**config.mk**
```make
export PLATFORM = ihp-sg13g2
export DESIGN_NAME = codec_if_param_flat
export DESIGN_NICKNAME = d
export VERILOG_FILES = /design/src/rtl/codec_if_param_if.sv /design/src/rtl/codec_if_param.sv /design/src/flat_wrapper.sv
export SDC_FILE = /design/constraint.sdc
export NUM_CORES = 1
export LEC_CHECK = 0
export ABC_CLOCK_PERIOD_IN_PS = 1600
export BUFFER_PORTS_ARGS = -buffer_cell sg13g2_buf_2
export CORE_ASPECT_RATIO = 1.1
export CORE_MARGIN = 25
export CORE_UTILIZATION = 30
export DETAILED_ROUTE_END_ITERATION = 7
export GPL_TIMING_DRIVEN = 0
export SYNTH_ARGS = -nofsm -noshare
export SYNTH_HDL_FRONTEND = slang
export SYNTH_SLANG_ARGS = --single-unit
export TNS_END_PERCENT = 20
```
**constraint.sdc**
```tcl
create_clock -name clk -period 1.6 [get_ports clk]
set_input_delay 0 -clock clk [delete_from_list [all_inputs] [get_ports clk]]
set_output_delay 0 -clock clk [all_outputs]
set_load 0.005 [all_outputs]
```
**src/rtl/codec_if_param_if.sv**
```systemverilog
// Codec-side signal bundle for codec_if_param: serial lines, codec clocks and
// the parallel sample ports. master = the interface block, slave = its user/codec.
interface codec_if_param_if #(
   parameter int DATA_W = 16
);
   logic              SD_out;
   logic [DATA_W-1:0] left_out;
   logic [DATA_W-1:0] right_out;
   logic              MCLK;
   logic              SCLK;
   logic              LRCLK;
   logic              RST_n;
   logic              SD_in;
   logic [DATA_W-1:0] left_in;
   logic [DATA_W-1:0] right_in;
   logic              VALID;

   modport master (
      input  SD_out, left_out, right_out,
      output MCLK, SCLK, LRCLK, RST_n, SD_in, left_in, right_in, VALID
   );

   modport slave (
      output SD_out, left_out, right_out,
      input  MCLK, SCLK, LRCLK, RST_n, SD_in, left_in, right_in, VALID
   );
endinterface

```
**src/rtl/codec_if_param.sv**
```systemverilog
// Audio codec serial interface (I2S or left-justified) with codec start-up sequencing.
// Optional feature macro CODEC_LOOPBACK_EN adds the lpbk port (rx samples fed back to tx).

module codec_if_param_chk (
   input logic       clk,
   input logic       rst_n,
   input logic [9:0] cnt,
   input logic [1:0] state,
   input logic       mclk,
   input logic       sclk,
   input logic       lrclk,
   input logic       rst_codec,
   input logic       valid,
   input logic       sd_in
);
   localparam logic [1:0] ST_HOLD = 2'd0;
   localparam logic [1:0] ST_RUN  = 2'd2;

   a_mclk: assert property (@(posedge clk) disable iff (!rst_n) mclk == cnt[1]);
   a_sclk: assert property (@(posedge clk) disable iff (!rst_n) sclk == cnt[3]);
   a_lrclk: assert property (@(posedge clk) disable iff (!rst_n) lrclk == cnt[9]);
   a_valid: assert property (@(posedge clk) disable iff (!rst_n)
      valid == ((cnt == 10'd1023) && (state == ST_RUN)));
   a_run_sticky: assert property (@(posedge clk) disable iff (!rst_n)
      (state == ST_RUN) |=> (state == ST_RUN));
   a_rst_codec: assert property (@(posedge clk) disable iff (!rst_n)
      rst_codec == (state != ST_HOLD));
   // Serial DAC data may only move on the SCLK falling boundary.
   a_sd_stable: assert property (@(posedge clk) disable iff (!rst_n)
      (cnt[3:0] != 4'h0) |-> $stable(sd_in));
endmodule

module codec_if_param #(
   parameter int DATA_W = 16,
   parameter int FMT    = 0
) (
   input  logic             clk,
   input  logic             rst_n,
`ifdef CODEC_LOOPBACK_EN
   input  logic             lpbk,
`endif
   codec_if_param_if.master bus
);

   typedef enum logic [1:0] {
      HOLD = 2'd0,
      WARM = 2'd1,
      RUN  = 2'd2
   } state_t;

   // I2S puts the MSB one slot after the LRCLK edge; left-justified puts it on the edge.
   localparam logic [5:0]        SLOT_OFF = (FMT == 0) ? 6'd1 : 6'd0;
   localparam logic [5:0]        DW6      = 6'(DATA_W);
   localparam logic [DATA_W-1:0] MSB_ONE  = {1'b1, {(DATA_W-1){1'b0}}};

   state_t            state_r;
   logic [9:0]        cnt_r;
   logic [9:0]        cnt_nxt_s;
   logic              mclk_r;
   logic              sclk_r;
   logic              lrclk_r;
   logic              rst_codec_r;
   logic              valid_r;
   logic              sd_in_r;
   logic [DATA_W-1:0] rx_l_r;
   logic [DATA_W-1:0] rx_r_r;
   logic [DATA_W-1:0] left_in_r;
   logic [DATA_W-1:0] right_in_r;
   logic [DATA_W-1:0] tx_l_r;
   logic [DATA_W-1:0] tx_r_r;
   logic [DATA_W-1:0] src_l_s;
   logic [DATA_W-1:0] src_r_s;
   logic [DATA_W-1:0] tx_l_nxt_s;
   logic [DATA_W-1:0] tx_r_nxt_s;
   logic [DATA_W-1:0] tx_word_s;
   logic [5:0]        tx_pos_s;
   logic [5:0]        rx_pos_s;
   logic              sd_bit_s;
   logic              rx_take_s;
   logic              wrap_s;
   logic              valid_set_s;

   // Frame timing decode shared by the sequential blocks.
   always_comb begin
      cnt_nxt_s   = cnt_r + 10'd1;
      wrap_s      = (cnt_r == 10'd1023);
      valid_set_s = (state_r == RUN) && (cnt_r == 10'd1022);
      rx_pos_s    = {1'b0, cnt_r[8:4]} - SLOT_OFF;
      rx_take_s   = (cnt_r[3:0] == 4'h7) && (rx_pos_s < DW6);
   end

   // Transmit source: parallel inputs, or the freshly received frame in loopback.
   always_comb begin
      src_l_s = bus.left_out;
      src_r_s = bus.right_out;
`ifdef CODEC_LOOPBACK_EN
      if (lpbk) begin
         src_l_s = left_in_r;
         src_r_s = right_in_r;
      end else begin
         src_l_s = bus.left_out;
         src_r_s = bus.right_out;
      end
`endif
   end

   // Next tx latch contents and the DAC bit for the slot that starts at the next edge.
   always_comb begin
      tx_l_nxt_s = tx_l_r;
      tx_r_nxt_s = tx_r_r;
      if (valid_r) begin
         tx_l_nxt_s = src_l_s;
         tx_r_nxt_s = src_r_s;
      end else begin
         tx_l_nxt_s = tx_l_r;
         tx_r_nxt_s = tx_r_r;
      end
      // The tx latch loads on the same edge that opens slot 0, so use the next value.
      tx_pos_s  = {1'b0, cnt_nxt_s[8:4]} - SLOT_OFF;
      tx_word_s = cnt_nxt_s[9] ? tx_r_nxt_s : tx_l_nxt_s;
      if (tx_pos_s < DW6) begin
         sd_bit_s = |(tx_word_s & (MSB_ONE >> tx_pos_s));
      end else begin
         sd_bit_s = 1'b0;
      end
   end

   // Free-running frame counter and the derived codec clocks.
   always_ff @(posedge clk or negedge rst_n) begin
      if (!rst_n) begin
         cnt_r   <= 10'd0;
         mclk_r  <= 1'b0;
         sclk_r  <= 1'b0;
         lrclk_r <= 1'b0;
      end else begin
         cnt_r   <= cnt_nxt_s;
         mclk_r  <= cnt_nxt_s[1];
         sclk_r  <= cnt_nxt_s[3];
         lrclk_r <= cnt_nxt_s[9];
      end
   end

   // Start-up sequencer: hold codec in reset one frame, let it warm up one frame, then run.
   always_ff @(posedge clk or negedge rst_n) begin
      if (!rst_n) begin
         state_r     <= HOLD;
         rst_codec_r <= 1'b0;
         valid_r     <= 1'b0;
      end else begin
         valid_r <= valid_set_s;
         case (state_r)
            HOLD: begin
               if (wrap_s) begin
                  state_r     <= WARM;
                  rst_codec_r <= 1'b1;
               end else begin
                  state_r     <= HOLD;
                  rst_codec_r <= 1'b0;
               end
            end
            WARM: begin
               rst_codec_r <= 1'b1;
               if (wrap_s) begin
                  state_r <= RUN;
               end else begin
                  state_r <= WARM;
               end
            end
            RUN: begin
               state_r     <= RUN;
               rst_codec_r <= 1'b1;
            end
            default: begin
               state_r     <= HOLD;
               rst_codec_r <= 1'b0;
            end
         endcase
      end
   end

   // ADC capture on SCLK rise into per-channel shift registers; publish with VALID.
   always_ff @(posedge clk or negedge rst_n) begin
      if (!rst_n) begin
         rx_l_r     <= '0;
         rx_r_r     <= '0;
         left_in_r  <= '0;
         right_in_r <= '0;
      end else begin
         if (rx_take_s && !cnt_r[9]) begin
            rx_l_r <= {rx_l_r[DATA_W-2:0], bus.SD_out};
         end
         if (rx_take_s && cnt_r[9]) begin
            rx_r_r <= {rx_r_r[DATA_W-2:0], bus.SD_out};
         end
         if (valid_set_s) begin
            left_in_r  <= rx_l_r;
            right_in_r <= rx_r_r;
         end
      end
   end

   // DAC side: tx latch loads at the end of the VALID cycle; SD_in moves on SCLK fall only.
   always_ff @(posedge clk or negedge rst_n) begin
      if (!rst_n) begin
         tx_l_r  <= '0;
         tx_r_r  <= '0;
         sd_in_r <= 1'b0;
      end else begin
         tx_l_r <= tx_l_nxt_s;
         tx_r_r <= tx_r_nxt_s;
         if (cnt_r[3:0] == 4'hF) begin
            sd_in_r <= sd_bit_s;
         end
      end
   end

   assign bus.MCLK     = mclk_r;
   assign bus.SCLK     = sclk_r;
   assign bus.LRCLK    = lrclk_r;
   assign bus.RST_n    = rst_codec_r;
   assign bus.SD_in    = sd_in_r;
   assign bus.left_in  = left_in_r;
   assign bus.right_in = right_in_r;
   assign bus.VALID    = valid_r;

   codec_if_param_chk u_chk (
      .clk       (clk),
      .rst_n     (rst_n),
      .cnt       (cnt_r),
      .state     (state_r),
      .mclk      (mclk_r),
      .sclk      (sclk_r),
      .lrclk     (lrclk_r),
      .rst_codec (rst_codec_r),
      .valid     (valid_r),
      .sd_in     (sd_in_r)
   );

endmodule

```
**src/flat_wrapper.sv**
```systemverilog
// flat-port wrapper written by rule: the top's interface ports become plain ports
module codec_if_param_flat 
#(
   parameter int DATA_W = 16,
   parameter int FMT    = 0
)
  (clk, rst_n, bus_SD_out, bus_left_out, bus_right_out, bus_MCLK, bus_SCLK, bus_LRCLK, bus_RST_n, bus_SD_in, bus_left_in, bus_right_in, bus_VALID);
  codec_if_param_if #(.DATA_W(DATA_W)) bus_i ();
  input  logic clk;
  input  logic rst_n;
  input wire logic [$bits(bus_i.SD_out)-1:0] bus_SD_out;
  input wire logic [$bits(bus_i.left_out)-1:0] bus_left_out;
  input wire logic [$bits(bus_i.right_out)-1:0] bus_right_out;
  output wire logic [$bits(bus_i.MCLK)-1:0] bus_MCLK;
  output wire logic [$bits(bus_i.SCLK)-1:0] bus_SCLK;
  output wire logic [$bits(bus_i.LRCLK)-1:0] bus_LRCLK;
  output wire logic [$bits(bus_i.RST_n)-1:0] bus_RST_n;
  output wire logic [$bits(bus_i.SD_in)-1:0] bus_SD_in;
  output wire logic [$bits(bus_i.left_in)-1:0] bus_left_in;
  output wire logic [$bits(bus_i.right_in)-1:0] bus_right_in;
  output wire logic [$bits(bus_i.VALID)-1:0] bus_VALID;
  assign bus_i.SD_out = bus_SD_out;
  assign bus_i.left_out = bus_left_out;
  assign bus_i.right_out = bus_right_out;
  assign bus_MCLK = bus_i.MCLK;
  assign bus_SCLK = bus_i.SCLK;
  assign bus_LRCLK = bus_i.LRCLK;
  assign bus_RST_n = bus_i.RST_n;
  assign bus_SD_in = bus_i.SD_in;
  assign bus_left_in = bus_i.left_in;
  assign bus_right_in = bus_i.right_in;
  assign bus_VALID = bus_i.VALID;
  codec_if_param #(.DATA_W(DATA_W), .FMT(FMT)) u_core (.clk(clk), .rst_n(rst_n), .bus(bus_i));
endmodule
```
## Word-level counts from Yosys, hierarchy flattened

Cells that the tools add are included.

| word-level totals | value |
|---|---|
| register bits after elaboration | 114 |
| bits in latches | 0 |
| bits in writable memories | 0 |
| bits in read-only memories | 0 |
| memories kept | 0 |

| operators by class | value |
|---|---|
| $add $sub $neg | 3 |
| multipliers | 0 |
| div/mod/pow operators | 0 |
| magnitude comparators | 2 |
| equality and inequality tests | 6 |
| shifts and indexed selects | 1 |
| muxes and demuxes | 9 |
| bitwise operators | 1 |
| reductions and logical operators | 8 |

Operators with widths:

| operator | number |
|---|---|
| 16-bit two-way mux | 3 |
| 10-bit equality test, second input constant | 2 |
| 16-bit bitwise AND | 1 |
| 16-bit OR reduction | 1 |
| 16-bit by 6-bit >> shifter with 16-bit output, first input constant | 1 |
| 6-bit by 5-bit less-than comparator with 1-bit output, second input constant | 2 |
| 5-bit by 1-bit subtractor with 6-bit output, second input constant | 2 |
| 10-bit by 1-bit adder with 10-bit output, second input constant | 1 |
| 2-bit one-hot mux with 3 select lines | 1 |
| 4-bit by 3-bit equality test with 1-bit output, second input constant | 1 |
| 4-bit equality test, second input constant | 1 |
| 1-bit logical AND | 4 |
| 1-bit two-way mux | 3 |
| 2-bit by 1-bit equality test with 1-bit output, second input constant | 1 |
| 2-bit equality test, second input constant | 1 |
| 2-bit zero test | 1 |
| 2-bit two-way mux | 1 |
| 1-bit one-hot mux with 2 select lines | 1 |
| 2-bit OR reduction | 1 |
| 1-bit zero test | 1 |

## Logic depth before layout (Yosys ltp)

Gate-level depths: netlist (run 1).

| logic depth | value |
|---|---|
| depth in word-level cells | 6 |
| mapped depth | 10 |
| depth with buffers taken out | 8 |

## Least setup slack after synthesis (run 1)

Ideal clock, no wire load.

| path | value |
|---|---|
| path type | register -> register |
| start point | register u_core.cnt_r[1] |
| end point | register u_core.sd_in_r, in the netlist u_core.bus.SD_in |
| setup time | 0.130 ns |
| data arrival time | 1.243 ns |
| required time | 1.470 ns |
| path slack | 0.227 ns |
| cell stages (with the launch flop) | 10 |
| buffers on the path | 1 |
| cells stage by stage | dfrbpq_1 -> nand3_1 -> buf_2 -> nor4_2 -> xnor2_1 -> inv_2 -> nor4_2 -> a21oi_1 -> a221oi_1 -> a22oi_1 |

| on the way | value |
|---|---|
| elaborated cells between the ends (all ways) | 9 |
| classes of those cells | 2 x add/sub; 1 x order compare; 1 x eq/ne; 1 x shift; 2 x mux; 1 x bitwise; 1 x reduce/logical |

RTL lines:

| element | RTL line | source |
|---|---|---|
| start, declared | codec_if_param.sv:57 | `logic [9:0] cnt_r;` |
| start signal, assigned | codec_if_param.sv:136 | `cnt_r <= cnt_nxt_s;` |
| 10-bit by 1-bit adder with 10-bit output | codec_if_param.sv:85 | `cnt_nxt_s = cnt_r + 10'd1;` |
| named net u_core.cnt_nxt_s[9] | codec_if_param.sv:58 | `logic [9:0] cnt_nxt_s;` |
| 16-bit two-way mux | codec_if_param.sv:120 | `tx_word_s = cnt_nxt_s[9] ? tx_r_nxt_s : tx_l_nxt_s;` |
| 16-bit bitwise AND | codec_if_param.sv:122 | `sd_bit_s = \|(tx_word_s & (MSB_ONE >> tx_pos_s));` |
| 16-bit OR reduction | codec_if_param.sv:122 |  |
| 1-bit two-way mux | codec_if_param.sv:121 | `if (tx_pos_s < DW6) begin` |
| end signal, assigned | codec_if_param.sv:212 | `sd_in_r <= sd_bit_s;` |
| end, declared | codec_if_param.sv:64 | `logic sd_in_r;` |

The timed path passes the listed nets, and every way through them passes these cells.
A chain may end at the register's enable or synchronous reset.

## Final worst setup path (run 1)

| path | value |
|---|---|
| start point | register u_core.valid_r, in the netlist u_core.bus.VALID |
| end point | register u_core.sd_in_r, in the netlist u_core.bus.SD_in |

| on the way | value |
|---|---|
| cells in the longest elaborated chain, start to end | 5 |
| elaborated cells between the ends (all ways) | 6 |
| classes of those cells | 4 x mux; 1 x bitwise; 1 x reduce/logical |

Ends and longest elaborated chain:

| element | RTL line | source |
|---|---|---|
| start, declared | codec_if_param.sv:63 | `logic valid_r;` |
| start signal, assigned | codec_if_param.sv:150 | `valid_r <= valid_set_s;` |
| 16-bit two-way mux | codec_if_param.sv:111 | `if (valid_r) begin` |
| 16-bit two-way mux (*) | codec_if_param.sv:120 |  |
| 16-bit bitwise AND (*) | codec_if_param.sv:122 |  |
| 16-bit OR reduction (*) | codec_if_param.sv:122 |  |
| 1-bit two-way mux (*) | codec_if_param.sv:121 |  |

Every way passes the cells marked *; elsewhere a longest branch is shown, timed or not.

==> impl.org, run 1 <==
** Critical path
- Sequence of cells on the critical path :: buf_8, buf_8, buf_8, buf_2, buf_8, nor2b_1, a21oi_2, nor4_1, nor4_2, a21oi_1, a221oi_1, a22oi_1
- STA puts the critical path data arrival time at 1680 ps.
- STA classifies the critical path startpoint as a flop.
- The largest single stage delay on the critical path is 240 ps.
- Slowest-stage cell, CP :: sg13g2_nor4_1
- The critical path is of the flop to flop type.
- In this run the worst path has a maximum fanout of 8.
- For the worst setup path, the data required time is 1760 ps.
- STA classifies the critical path endpoint as a flop.
- The most numerous cell type found on the critical path is sg13g2_buf_8.

** Timing
- Max transition margin :: 89.6%
- The worst path uses 95.1% of the clock period.
- The final count of hold timing violations is 0.
- Final worst clock skew :: 7.60 ps
- Adding up every negative setup slack in the final design gives 0 ps.
- Once routing completed, OpenROAD measured the worst setup slack at 78.8 ps.
- Max Clk Rate :: 657 MHz
- Setup violations remaining at the end of the flow were counted as 0.
- The routed design could run at a clock period as short as 1520 ps.
- The max-fanout violation count was 1.
- The count of pins over their slew limit was 0.
- For the pin with the worst max-slew slack, the measured transition is 262 ps.

** Route
- Remaining design rule violation count :: 0
- The pre-antenna-repair detailed-routing pass consisted of 4 iterations.
- Iter 0 DRT Violations :: 143
- In the routed layout, each cell is associated on average with a via count of 6.31.
- Count of nets left with antenna violations after detail routing :: 0
- Summed over all layers, the routed wires come to 16900 um.
- For this block, the via count after detailed routing is 3315.
- Wire length per cell :: 32.2 um

** Place
- Global placer's final weighted congestion :: 0.519
- Summed over all nets, the half-perimeter wirelength after detailed placement is 12800 um.
- The number of placed instances, taps included, is 457.
- Post-placement worst setup slack :: -343 ps
- Input and output buffers added on the ports amount to 72.

** Run
- Max-capacitance violation count :: 0

** Logic synthesis
- For this run, the number of Yosys warnings is 1.
- Counting distinct cell types in the post-synthesis netlist gives 31.
- Number of nets produced by synthesis :: 389
- Number of synthesized register bits :: 111
- After synthesis, the mean cell area works out to 24.5 um2.
- Sequential cells were found to cover 62.7% of the synthesized design area.
- Post-synth design cell area :: 8670 um2
- The most used flip-flop cell after synthesis is sg13g2_dfrbpq_1.
- Gate Count Post-Synth :: 354

** Finish
- Most common library cell in the layout ignoring fill and taps :: sg13g2_dfrbpq_1
- The layout has 1663 filler cells.
- Cells fill 39.7% of the core in the end.
- For this run, the post-layout net count is 561.
- In the layout the commonest cells are sg13g2_dfrbpq_1, sg13g2_mux2_1, sg13g2_buf_2, sg13g2_buf_1, sg13g2_dlygate4sd3_1.
- Cells with a size suffix above 1 make up 24.2% of the layout.
- Count of non-filler cells in the finished layout :: 525
- 0 antenna diodes ended up in the layout.
- Synth-to-layout area growth :: 28.3%

** Global routing
- Pin count of the biggest net entering global routing :: 17
- Via count of the first global-routing pass :: 3619
- The first global-routing pass estimated 25500 um of wire.
- Global routing consumed, over all layers together, 4.76% of the routing resources.
- Total global routing overflow :: 0
- Number of antenna violations at the first check in global routing :: 0

** Floorplan
- The region available for standard cell placement spans 28000 um2.
- Die area :: 48400 um2
- Initial Utilization :: 30.9%
- The flow inserted 0 tap cells.
- Number of placement rows :: 46
- From left edge to right edge, the die measures 212 um.
- Die Ht :: 228 um
- I/O pin count :: 73

** CTS
- Worst-Skew Late Latency :: 300 ps
- TritonCTS built the clock tree.
- Clock sink count :: 111
- Counting along the longest clock path gives a buffer depth of 2.
- Counting the buffers created by CTS gives 17.
- The tree is rooted in a sg13g2_buf_8.
- Clock transition time at the flip-flop clock pins of the worst setup and hold paths :: 30 ps
- Number of levels the H-tree was split into :: 4

** Run status
- Violations in the final reports :: fanout limit
- The flow ran to the end, but the final reports show violations.

** Power
- The completed layout was analyzed and its total power is 6.14 mW.
- In this run the static leakage power is 1140 nW.
- Cell Pwr Density :: 552 nW/um2
- IR analysis of the VDD net gives a maximum drop of 0.00585 V.

** Min path
- Classification of the worst-slack hold path :: input port to async pin
## report_power, final
| part | internal, mW | switching (mW) |
|---|---|---|
| combinational | 0.0715 | 0.0553 |
| clock | 1.50 | 0.768 |
| sequential | 3.75 | 0.00265 |
## flip-flops by register name, indices dropped and copies added, names as in the netlist
name	flops
u_core.bus.left_in	16
u_core.bus.VALID	1
u_core.rx_r_r	16
u_core.bus.RST_n	1
u_core.state_r	2
u_core.rx_l_r	16
u_core.bus.right_in	16
u_core.tx_l_r	16
u_core.bus.SD_in	1
u_core.cnt_r	10
u_core.tx_r_r	16
## worst max-delay path: cells and delay by family (launching register included)
| family | cells | cell delay, ps |
|---|---|---|
| flops | 1 | 190 |
| compound gates | 4 | 350 |
| simple gates | 3 | 390 |
| buf+inv | 5 | 450 |
## Yosys cell counts, drive strengths merged, types with 2 or more instances
library cell / number / area, um2
nor4: 5 / 76.2
xor2: 3 / 43.5
and3: 2 / 25.4
a21oi: 9 / 81.6
nor2: 11 / 79.8
buf: 15 / 132
nand3: 17 / 154
inv: 9 / 50.8
a21o: 4 / 50.8
a22oi: 3 / 32.5
dfrbpq: 111 / 5440
o21ai: 8 / 72.6
nand2: 12 / 87.1
xnor2: 9 / 131
mux2: 103 / 1870
nor2b: 6 / 54.4
nand4: 5 / 54.4
nand2b: 2 / 18.1
a221oi: 3 / 43.5
and2: 4 / 36.3
nor3: 8 / 72.6
## cell type report
type,count,area [um2],area share [%]
Multi-Input combinational cell,219,3100,27.8
Sequential cell,111,5450,49.0
Buffer,15,161,1.45
Timing Repair Buffer,153,1610,14.5
Clock buffer,17,749,6.73
Clock inverter,1,5.44,0.0489
Inverter,9,50.8,0.456
## layer usage
metal	routed length, um	global-route usage [%]
Metal5	0	0
Metal3	6940	7.03
Metal2	9510	12.6
Metal4	451	0.0821
## logic make-up after synthesis
| logic type | synth area share, % |
|---|---|
| muxes | 21.6 |
| DFF | 62.7 |
| and+or+nand+nor | 8.37 |
| buffers and inverters | 2.11 |
| xor gates and xnor gates | 2.01 |
| AOI/OAI and AO/OA | 3.24 |
## path summary, 6_finish.rpt
path	slack, ps	to	depth (start not counted)	from
hold reg to reg	290	u_core.cnt_r[0]	1	u_core.cnt_r[0]
min in group clk	280	u_core.tx_l_r[1]	3	bus_left_out[1]
max in group asynchronous	790	u_core.rx_r_r[14]	5	rst_n
setup reg to reg	80	u_core.bus.SD_in	12	u_core.bus.VALID
hold / removal	260	u_core.rx_l_r[0]	3	rst_n
setup / recovery	80	u_core.bus.SD_in	12	u_core.bus.VALID
## timing repair
action	in CTS	in global routing
hold endpoints to repair	34	0
setup endpoints to repair	18	40
setup buffers	3	14
resized for setup	15	20
hold buffers	33	0
pin swaps	4	8
## per-stage QoR
| stage | instance area (um2) | hold WS (ps) |
|---|---|---|
| 6_report | 11100 | 258 |
| 5_1_grt | 11100 | 268 |
| 4_1_cts | 10900 | 266 |
| 3_5_place_dp | 9550 | 209 |
| 3_3_place_gp | 9330 | 209 |
| 2_1_floorplan | 8670 | 97.0 |
Note: power is estimated with default switching activity, not from simulation.
==> run 2, diff against run 1 <==
- PLACE_DENSITY: not set -> 0.44
==> run 2 against run 1 <==
Against the previous run:
- the run still ends with fanout limit unresolved
- wire length is 3.1% higher
- sequential power hardly changed
- die area stayed put
- clock power hardly changed
- critical path type unchanged
- critical endpoint unchanged
- largest cell class unchanged
==> impl.org, run 2 (synthesis gave the netlist of run 1 again) <==
** CTS
- Number of levels the H-tree was split into :: 4
- Counting every sink on the clock net gives 111.
- The cell sitting at the root of the clock tree is a sg13g2_buf_8.
- TritonCTS built the clock tree.
- In this run the deepest clock path goes through 2 buffers.
- Number of buffers created by CTS :: 17
- At the later pin of the worst-skew pair, clock insertion delay measures 310 ps.
- After clock tree synthesis, the clock-pin slew on the worst setup and hold paths is 30 ps.

** Critical path
- The worst setup path is launched from a flop.
- In this run the critical register-to-register path is launched from u_core.cnt_r[8].
- Across all register-to-register paths, the minimum setup slack is 90 ps.
- Number of cells on the worst reg-to-reg path :: 8
- Crit-path max FO :: 8
- At the worst endpoint, the required time is 1770 ps.
- Type of the worst setup path :: flop to flop
- Data arrives at the worst endpoint at 1680 ps.
- The worst setup path is captured at a flop.
- R2R Path End :: u_core.bus.SD_in

** Power
- Switching component of the power :: 836 uW
- Cell-internal power :: 5.32 mW
- Sw frac :: 13.6%
- After layout, the design draws a total of 6.15 mW.
- Clock group share of total power :: 37.0%
- Share of power burned in registers :: 60.9%
- Cell Pwr Density :: 554 nW/um2
- Leakage :: 1140 nW
- Across the VDD grid, the largest voltage drop is 0.00383 V.
- In this run, the combinational gates consume 2.1% of the power.

** Floorplan
- In this run the core area contains 46 standard-cell rows.
- The initial utilization of the core area, before any placement, comes to 30.9%.
- The die is 228 um tall.
- Die area :: 48400 um2
- During I/O placement, the number of pins put on the boundary was 73.
- Tapcells :: 0
- The floorplan step defined a core boundary enclosing 28000 um2.
- The die is 212 um wide.

** Route
- Dividing the detail-routed wire length by the instance count gives 33.5 um.
- Routed wire length :: 17400 um
- Number of iterations in the first detailed-routing pass :: 4
- In this run the remaining antenna-violating nets after routing total 0.
- In the routed design, unresolved DRC markers number 0.
- Iter 0 DRT Violations :: 108
- Vias per std cell :: 6.21
- Detailed routing inserted a total of 3230 vias.

** Global routing
- Pin count of the biggest net entering global routing :: 17
- Wire length of the first global-routing pass :: 26200 um
- In the global route stage, overall resource usage came out at 4.98%.
- Total global routing overflow :: 0
- Via count of the first global-routing pass :: 3597
- Number of antenna violations at the first check in global routing :: 0

** Run
- Max-capacitance violation count :: 0

** Timing
- Clock skew on the completed layout was measured at 14.1 ps.
- Slew at the pin with the worst max-slew slack :: 296 ps
- After layout, the worst setup slack is 87.1 ps.
- Final max-slew violation count :: 0
- Derived from the worst setup path, the maximum achievable clock frequency is 661 MHz.
- For the finished layout, the period the worst path requires is 1510 ps.
- Final setup viols :: 0
- Number of max-fanout violations in the final report :: 1
- The final count of hold timing violations is 0.
- In this run the tightest slew margin relative to its limit is 88.2%.
- Final hold analysis gives a worst-case slack of 57.4 ps.
- Total Negative Setup Slacks :: 0 ps
- Final Cycle Share :: 94.6%

** Run status
- Result of the run :: finished with violations
- Violations in the final reports :: fanout limit

** Place
- Global placer's final weighted congestion :: 0.505
- Post-Place Cells :: 456
- Once placement finished, the instance area stood at 9540 um2.
- HPWL after detailed placement :: 13300 um
- The count of buffers added on input and output ports is 72.
- Before CTS, the worst setup slack after placement is -383 ps.

** Finish
- Most frequent cells in the layout :: sg13g2_dfrbpq_1, sg13g2_mux2_1, sg13g2_buf_2, sg13g2_buf_1, sg13g2_dlygate4sd3_1
- With fillers left out, the area of the finished cells amounts to 11100 um2.
- Cells fill 39.6% of the core in the end.
- From synthesis to final layout, the design area changed by 28.2%.
- Number of filler instances in the final layout :: 1668
- After the flow finishes, the layout carries non-filler instances totaling 520.
- Diode count :: 0
- The sequential cells in the finished layout cover a total of 5450 um2.
- Leaving out fill and tap cells, the most frequent cell in the layout is sg13g2_dfrbpq_1.
- For this run, the post-layout net count is 556.
- Multi-input logic area :: 3100 um2
- Share of final-layout standard cells stronger than drive strength 1 :: 24.8%

** Min path
- The tightest min-delay check is of the input port to async pin type.
## run 2: changes by cell type in the layout (fill, tap and decap cells not counted), sizes merged
cell	previous run	this run
buf	152	147
## run 2: timing repair
item	in CTS	in global routing
hold buffers	33	0
setup endpoints to repair	40	31
pin swaps	2	7
setup buffers	5	8
hold endpoints to repair	34	0
gates resized for setup	15	22
## run 2: how the worst max path moves through the flow
stage               slack (ps)               end  cells after the start        startpoint
floorplan                  230  u_core.bus.SD_in                      9   u_core.cnt_r[1]
global placement          -130  u_core.bus.SD_in                      8   u_core.cnt_r[7]
detailed placement        -380  u_core.bus.SD_in                     12  u_core.bus.VALID
CTS                        -40  u_core.bus.SD_in                      9   u_core.cnt_r[1]
global route               -20  u_core.bus.SD_in                      9   u_core.cnt_r[1]
finish                      90  u_core.bus.SD_in                      8   u_core.cnt_r[8]
## run 2: cell type report
cell class                 count  share of cell area [%]
clock buffer                  17                    6.74
clock inverter                 1                  0.0490
sequential                   111                    49.0
timing repair buffer         148                    14.4
inverter                       9                   0.457
buffer                        15                    1.45
multi-input combinational    219                    27.9
## run 2: worst max-delay path: stages, from the launching register on
cell and delay [ps]:
sg13g2_dfrbpq_1 280, sg13g2_inv_1 160, sg13g2_nor4_2 190, sg13g2_xnor2_1 180, sg13g2_inv_2 80, sg13g2_nor4_2 150
sg13g2_a21oi_1 90, sg13g2_a221oi_1 160, sg13g2_a22oi_1 90
## run 2: per-layer routing
layer | vias up | global-route usage (%) | wire, um
Metal4 | 0 | 0 | 231
Metal3 | 37 | 8.10 | 7920
Metal1 | 1692 | - | -
Metal5 | - | 0 | 0
Metal2 | 1501 | 12.3 | 9280
## run 2: power by group through the flow
stage / sequential, mW / combinational, mW / clock, mW
3_5_place_dp: 3.78 / 0.0816 / 0
4_1_cts: 3.74 / 0.132 / 2.33
3_3_place_gp: 3.79 / 0.0674 / 0
5_1_grt: 3.74 / 0.141 / 2.43
2_1_floorplan: 3.78 / 0.00247 / 0
6_report: 3.75 / 0.127 / 2.28
==> run 3, diff against run 2 <==
- CORE_UTILIZATION: 30 -> 25
- PLACE_DENSITY: 0.44 -> 0.38
==> run 3 against run 2 <==
Against the previous run:
- the flow still finishes with violations (fanout limit)
- sequential cell count unchanged
- clock power hardly changed
- power about the same
- via count decreased by 0.40%
- register-to-register slack got worse by 60 ps
- sequential share of layout area shrank 0.14 points
- non-clock buffer count up 7
- design area grew 0.28%
- first-iteration DRC count decreased by 1.9%
- clock skew grew 2.7 ps
- highest routed layer unchanged
==> impl.org, run 3 (synthesis gave the netlist of run 1 again) <==
** Timing
- At the pin with the least slew margin, the transition time is 292 ps.
- The max-fanout violation count was 1.
- Setup repair after global routing could not meet its margin everywhere.
- Total Negative Setup Slacks :: 0 ps
- Of the available clock period, the critical path in the final layout requires 98.2%.
- Max transition margin :: 88.3%
- Between clock sinks in the finished design, the worst skew comes to 16.8 ps.
- Based on the critical path, the design can be clocked at up to 637 MHz.
- Final setup viols :: 0
- The count of pins over their slew limit is 0.
- Post-layout minimum cycle time :: 1570 ps
- The final count of hold timing violations came to 0.
- Setup slack closes at 29.3 ps.

** Route
- Number of iterations in the first detailed-routing pass :: 4
- Once detail routing completed, the nets flagged for antenna violations numbered 0.
- Using the TritonRoute via totals, the vias-per-cell ratio works out to 6.10.
- Remaining design rule violation count :: 0
- Iter 0 DRT Violations :: 106
- Wire length per cell :: 34.7 um
- Routed wire length :: 18300 um
- For this block, the via count after detailed routing is 3217.

** Run status
- The run finished, with violations left.
- Violations in the final reports :: fanout limit

** Place
- Detailed placement ended at an HPWL of 14100 um.
- Port buffering added 72 buffers.
- Placed cell area :: 9550 um2
- Post-placement worst setup slack :: -433 ps
- At the end of routability-driven placement, the weighted congestion stood at 0.512.

** CTS
- Clock-pin slew was measured on the worst setup and hold paths at 30 ps.
- Number of levels the H-tree was split into :: 4
- CTS placed an instance of sg13g2_buf_8 at the clock tree root.
- CTS tree :: done
- Max Buffers Root-to-Sink :: 2
- The tree built by TritonCTS fans out to 111 sinks.
- Worst-Skew Late Latency :: 310 ps
- The number of clock buffers added by TritonCTS is 17.

** Floorplan
- From bottom edge to top edge, the die measures 245 um.
- The initial utilization of the core area, before any placement, comes to 25.4%.
- Tap insertion was completed with 0 tapcells.
- Number of placement rows :: 51
- Die area :: 55800 um2
- Die X :: 228 um
- I/O pin count :: 73
- Area of the placeable core :: 34100 um2

** Critical path
- Type of the worst setup path :: flop to flop
- Cell class contributing the biggest share of worst-path delay :: buffers and inverters
- Among all stages on the critical path, the largest delay is contributed by sg13g2_dfrbpq_1.
- The most numerous cell type found on the critical path is sg13g2_buf_1.
- The worst setup path is captured at a flop.
- Req. time, crit path :: 1780 ps
- Max stage delay on crit path :: 200 ps
- For the worst flop-to-flop path, the logic depth is 16.
- Combined buffer and inverter count along the critical path :: 14
- Kind of start point of the critical path :: flop
- Sequence of cells on the critical path :: buf_8, buf_8, buf_8, buf_2, buf_8, nor2b_1, a21oi_2, buf_1, buf_1, buf_1, buf_1, buf_1, buf_1, buf_1, buf_1, inv_1
- Endpoint arrival time on the critical path :: 1750 ps
- The critical path runs through a total of 16 cells.
- Crit-path max FO :: 8

** Finish
- Most frequent cells in the layout :: sg13g2_dfrbpq_1, sg13g2_mux2_1, sg13g2_buf_2, sg13g2_buf_1, sg13g2_dlygate4sd3_1
- Fill cells in the final layout number 2160.
- Share of final-layout standard cells stronger than drive strength 1 :: 23.7%
- Registers take 5450 um2.
- Summing all multi-input logic gate instances after layout gives 3080 um2.
- In the final design database the tool counted 563 nets.
- 0 antenna diodes ended up in the layout.
- Leaving out fill and tap cells, the most frequent cell in the layout is sg13g2_dfrbpq_1.
- Synth-to-layout area growth :: 28.5%
- The finished cells cover 11100 um2.

** Power
- Cell Pwr Density :: 553 nW/um2
- After layout, the design draws a total of 6.16 mW.
- Leakage :: 1520 nW
- Peak supply drop :: 0.0106 V

** Global routing
- The first global-routing pass estimated 26700 um of wire.
- Number of antenna violations at the first check in global routing :: 0
- Summed over all layers, the global routing overflow is 0.
- Pin count of the biggest net entering global routing :: 17
- Global-route usage over all layers :: 4.35%
- Via count of the first global-routing pass :: 3470

** Run
- Max-cap violations in this run came to 0.

** Min path
- Classification of the worst-slack hold path :: input port to async pin
## run 3: per-layer routing
metal   wire length [um]  up-vias  global-route usage (%)
Metal5                 0        -                       0
Metal4               269        0                  0.0541
Metal3              8280       38                    7.17
Metal2              9740     1476                    10.5
Metal1                 -     1703                       -
## run 3: path summary, 6_finish.rpt
path,from,to,slack (ps)
hold / removal,rst_n,u_core.tx_l_r[15],80
max in group asynchronous,rst_n,u_core.tx_l_r[14],690
setup / recovery,u_core.bus.VALID,u_core.tx_l_r[8],30
min in group clk,bus_SD_out,u_core.rx_r_r[0],270
hold reg to reg,u_core.cnt_r[0],u_core.cnt_r[0],290
setup reg to reg,u_core.bus.VALID,u_core.tx_l_r[8],30
## run 3: final cells by class
cell class	instances	share of cell area (%)
clock buffer	17	6.72
multi-input combinational	219	27.6
sequential	111	48.9
inverter	9	0.456
clock inverter	1	0.0488
timing repair buffer	155	14.7
buffer	15	1.51
## run 3: worst reg2reg max path, stage by stage, from the launching register on
cell and delay, ps:
sg13g2_dfrbpq_1 200, sg13g2_buf_8 100, sg13g2_buf_8 80, sg13g2_buf_8 90, sg13g2_buf_2 100, sg13g2_buf_8 90, sg13g2_nor2b_1 40, sg13g2_a21oi_2 90
sg13g2_buf_1 100, sg13g2_buf_1 80, sg13g2_buf_1 90, sg13g2_buf_1 80, sg13g2_buf_1 80, sg13g2_buf_1 70, sg13g2_buf_1 70, sg13g2_buf_1 70
sg13g2_inv_1 30
## run 3: through the flow
step | util, % | std cells | hold slack [ps]
after floorplan | - | 354 | 97.0
after global placement | 27.3 | 426 | 208
after detailed placement | 28.0 | 457 | 210
after CTS | 32.1 | 512 | 66.6
after global routing | 32.6 | 527 | 50.0
final | 32.6 | 527 | 78.4
## run 3: power by group
part | switching, mW | internal, mW
clock | 0.780 | 1.50
combinational | 0.0575 | 0.0728
sequential | 0.00249 | 3.75
total | 0.840 | 5.32
## run 3: timing repair
item                       4_1_cts  5_1_grt
pin swaps                        1        8
setup buffers                    4       15
gates resized for setup         15       18
hold endpoints to repair        34        0
setup endpoints to repair       40       23
hold buffers                    33        0
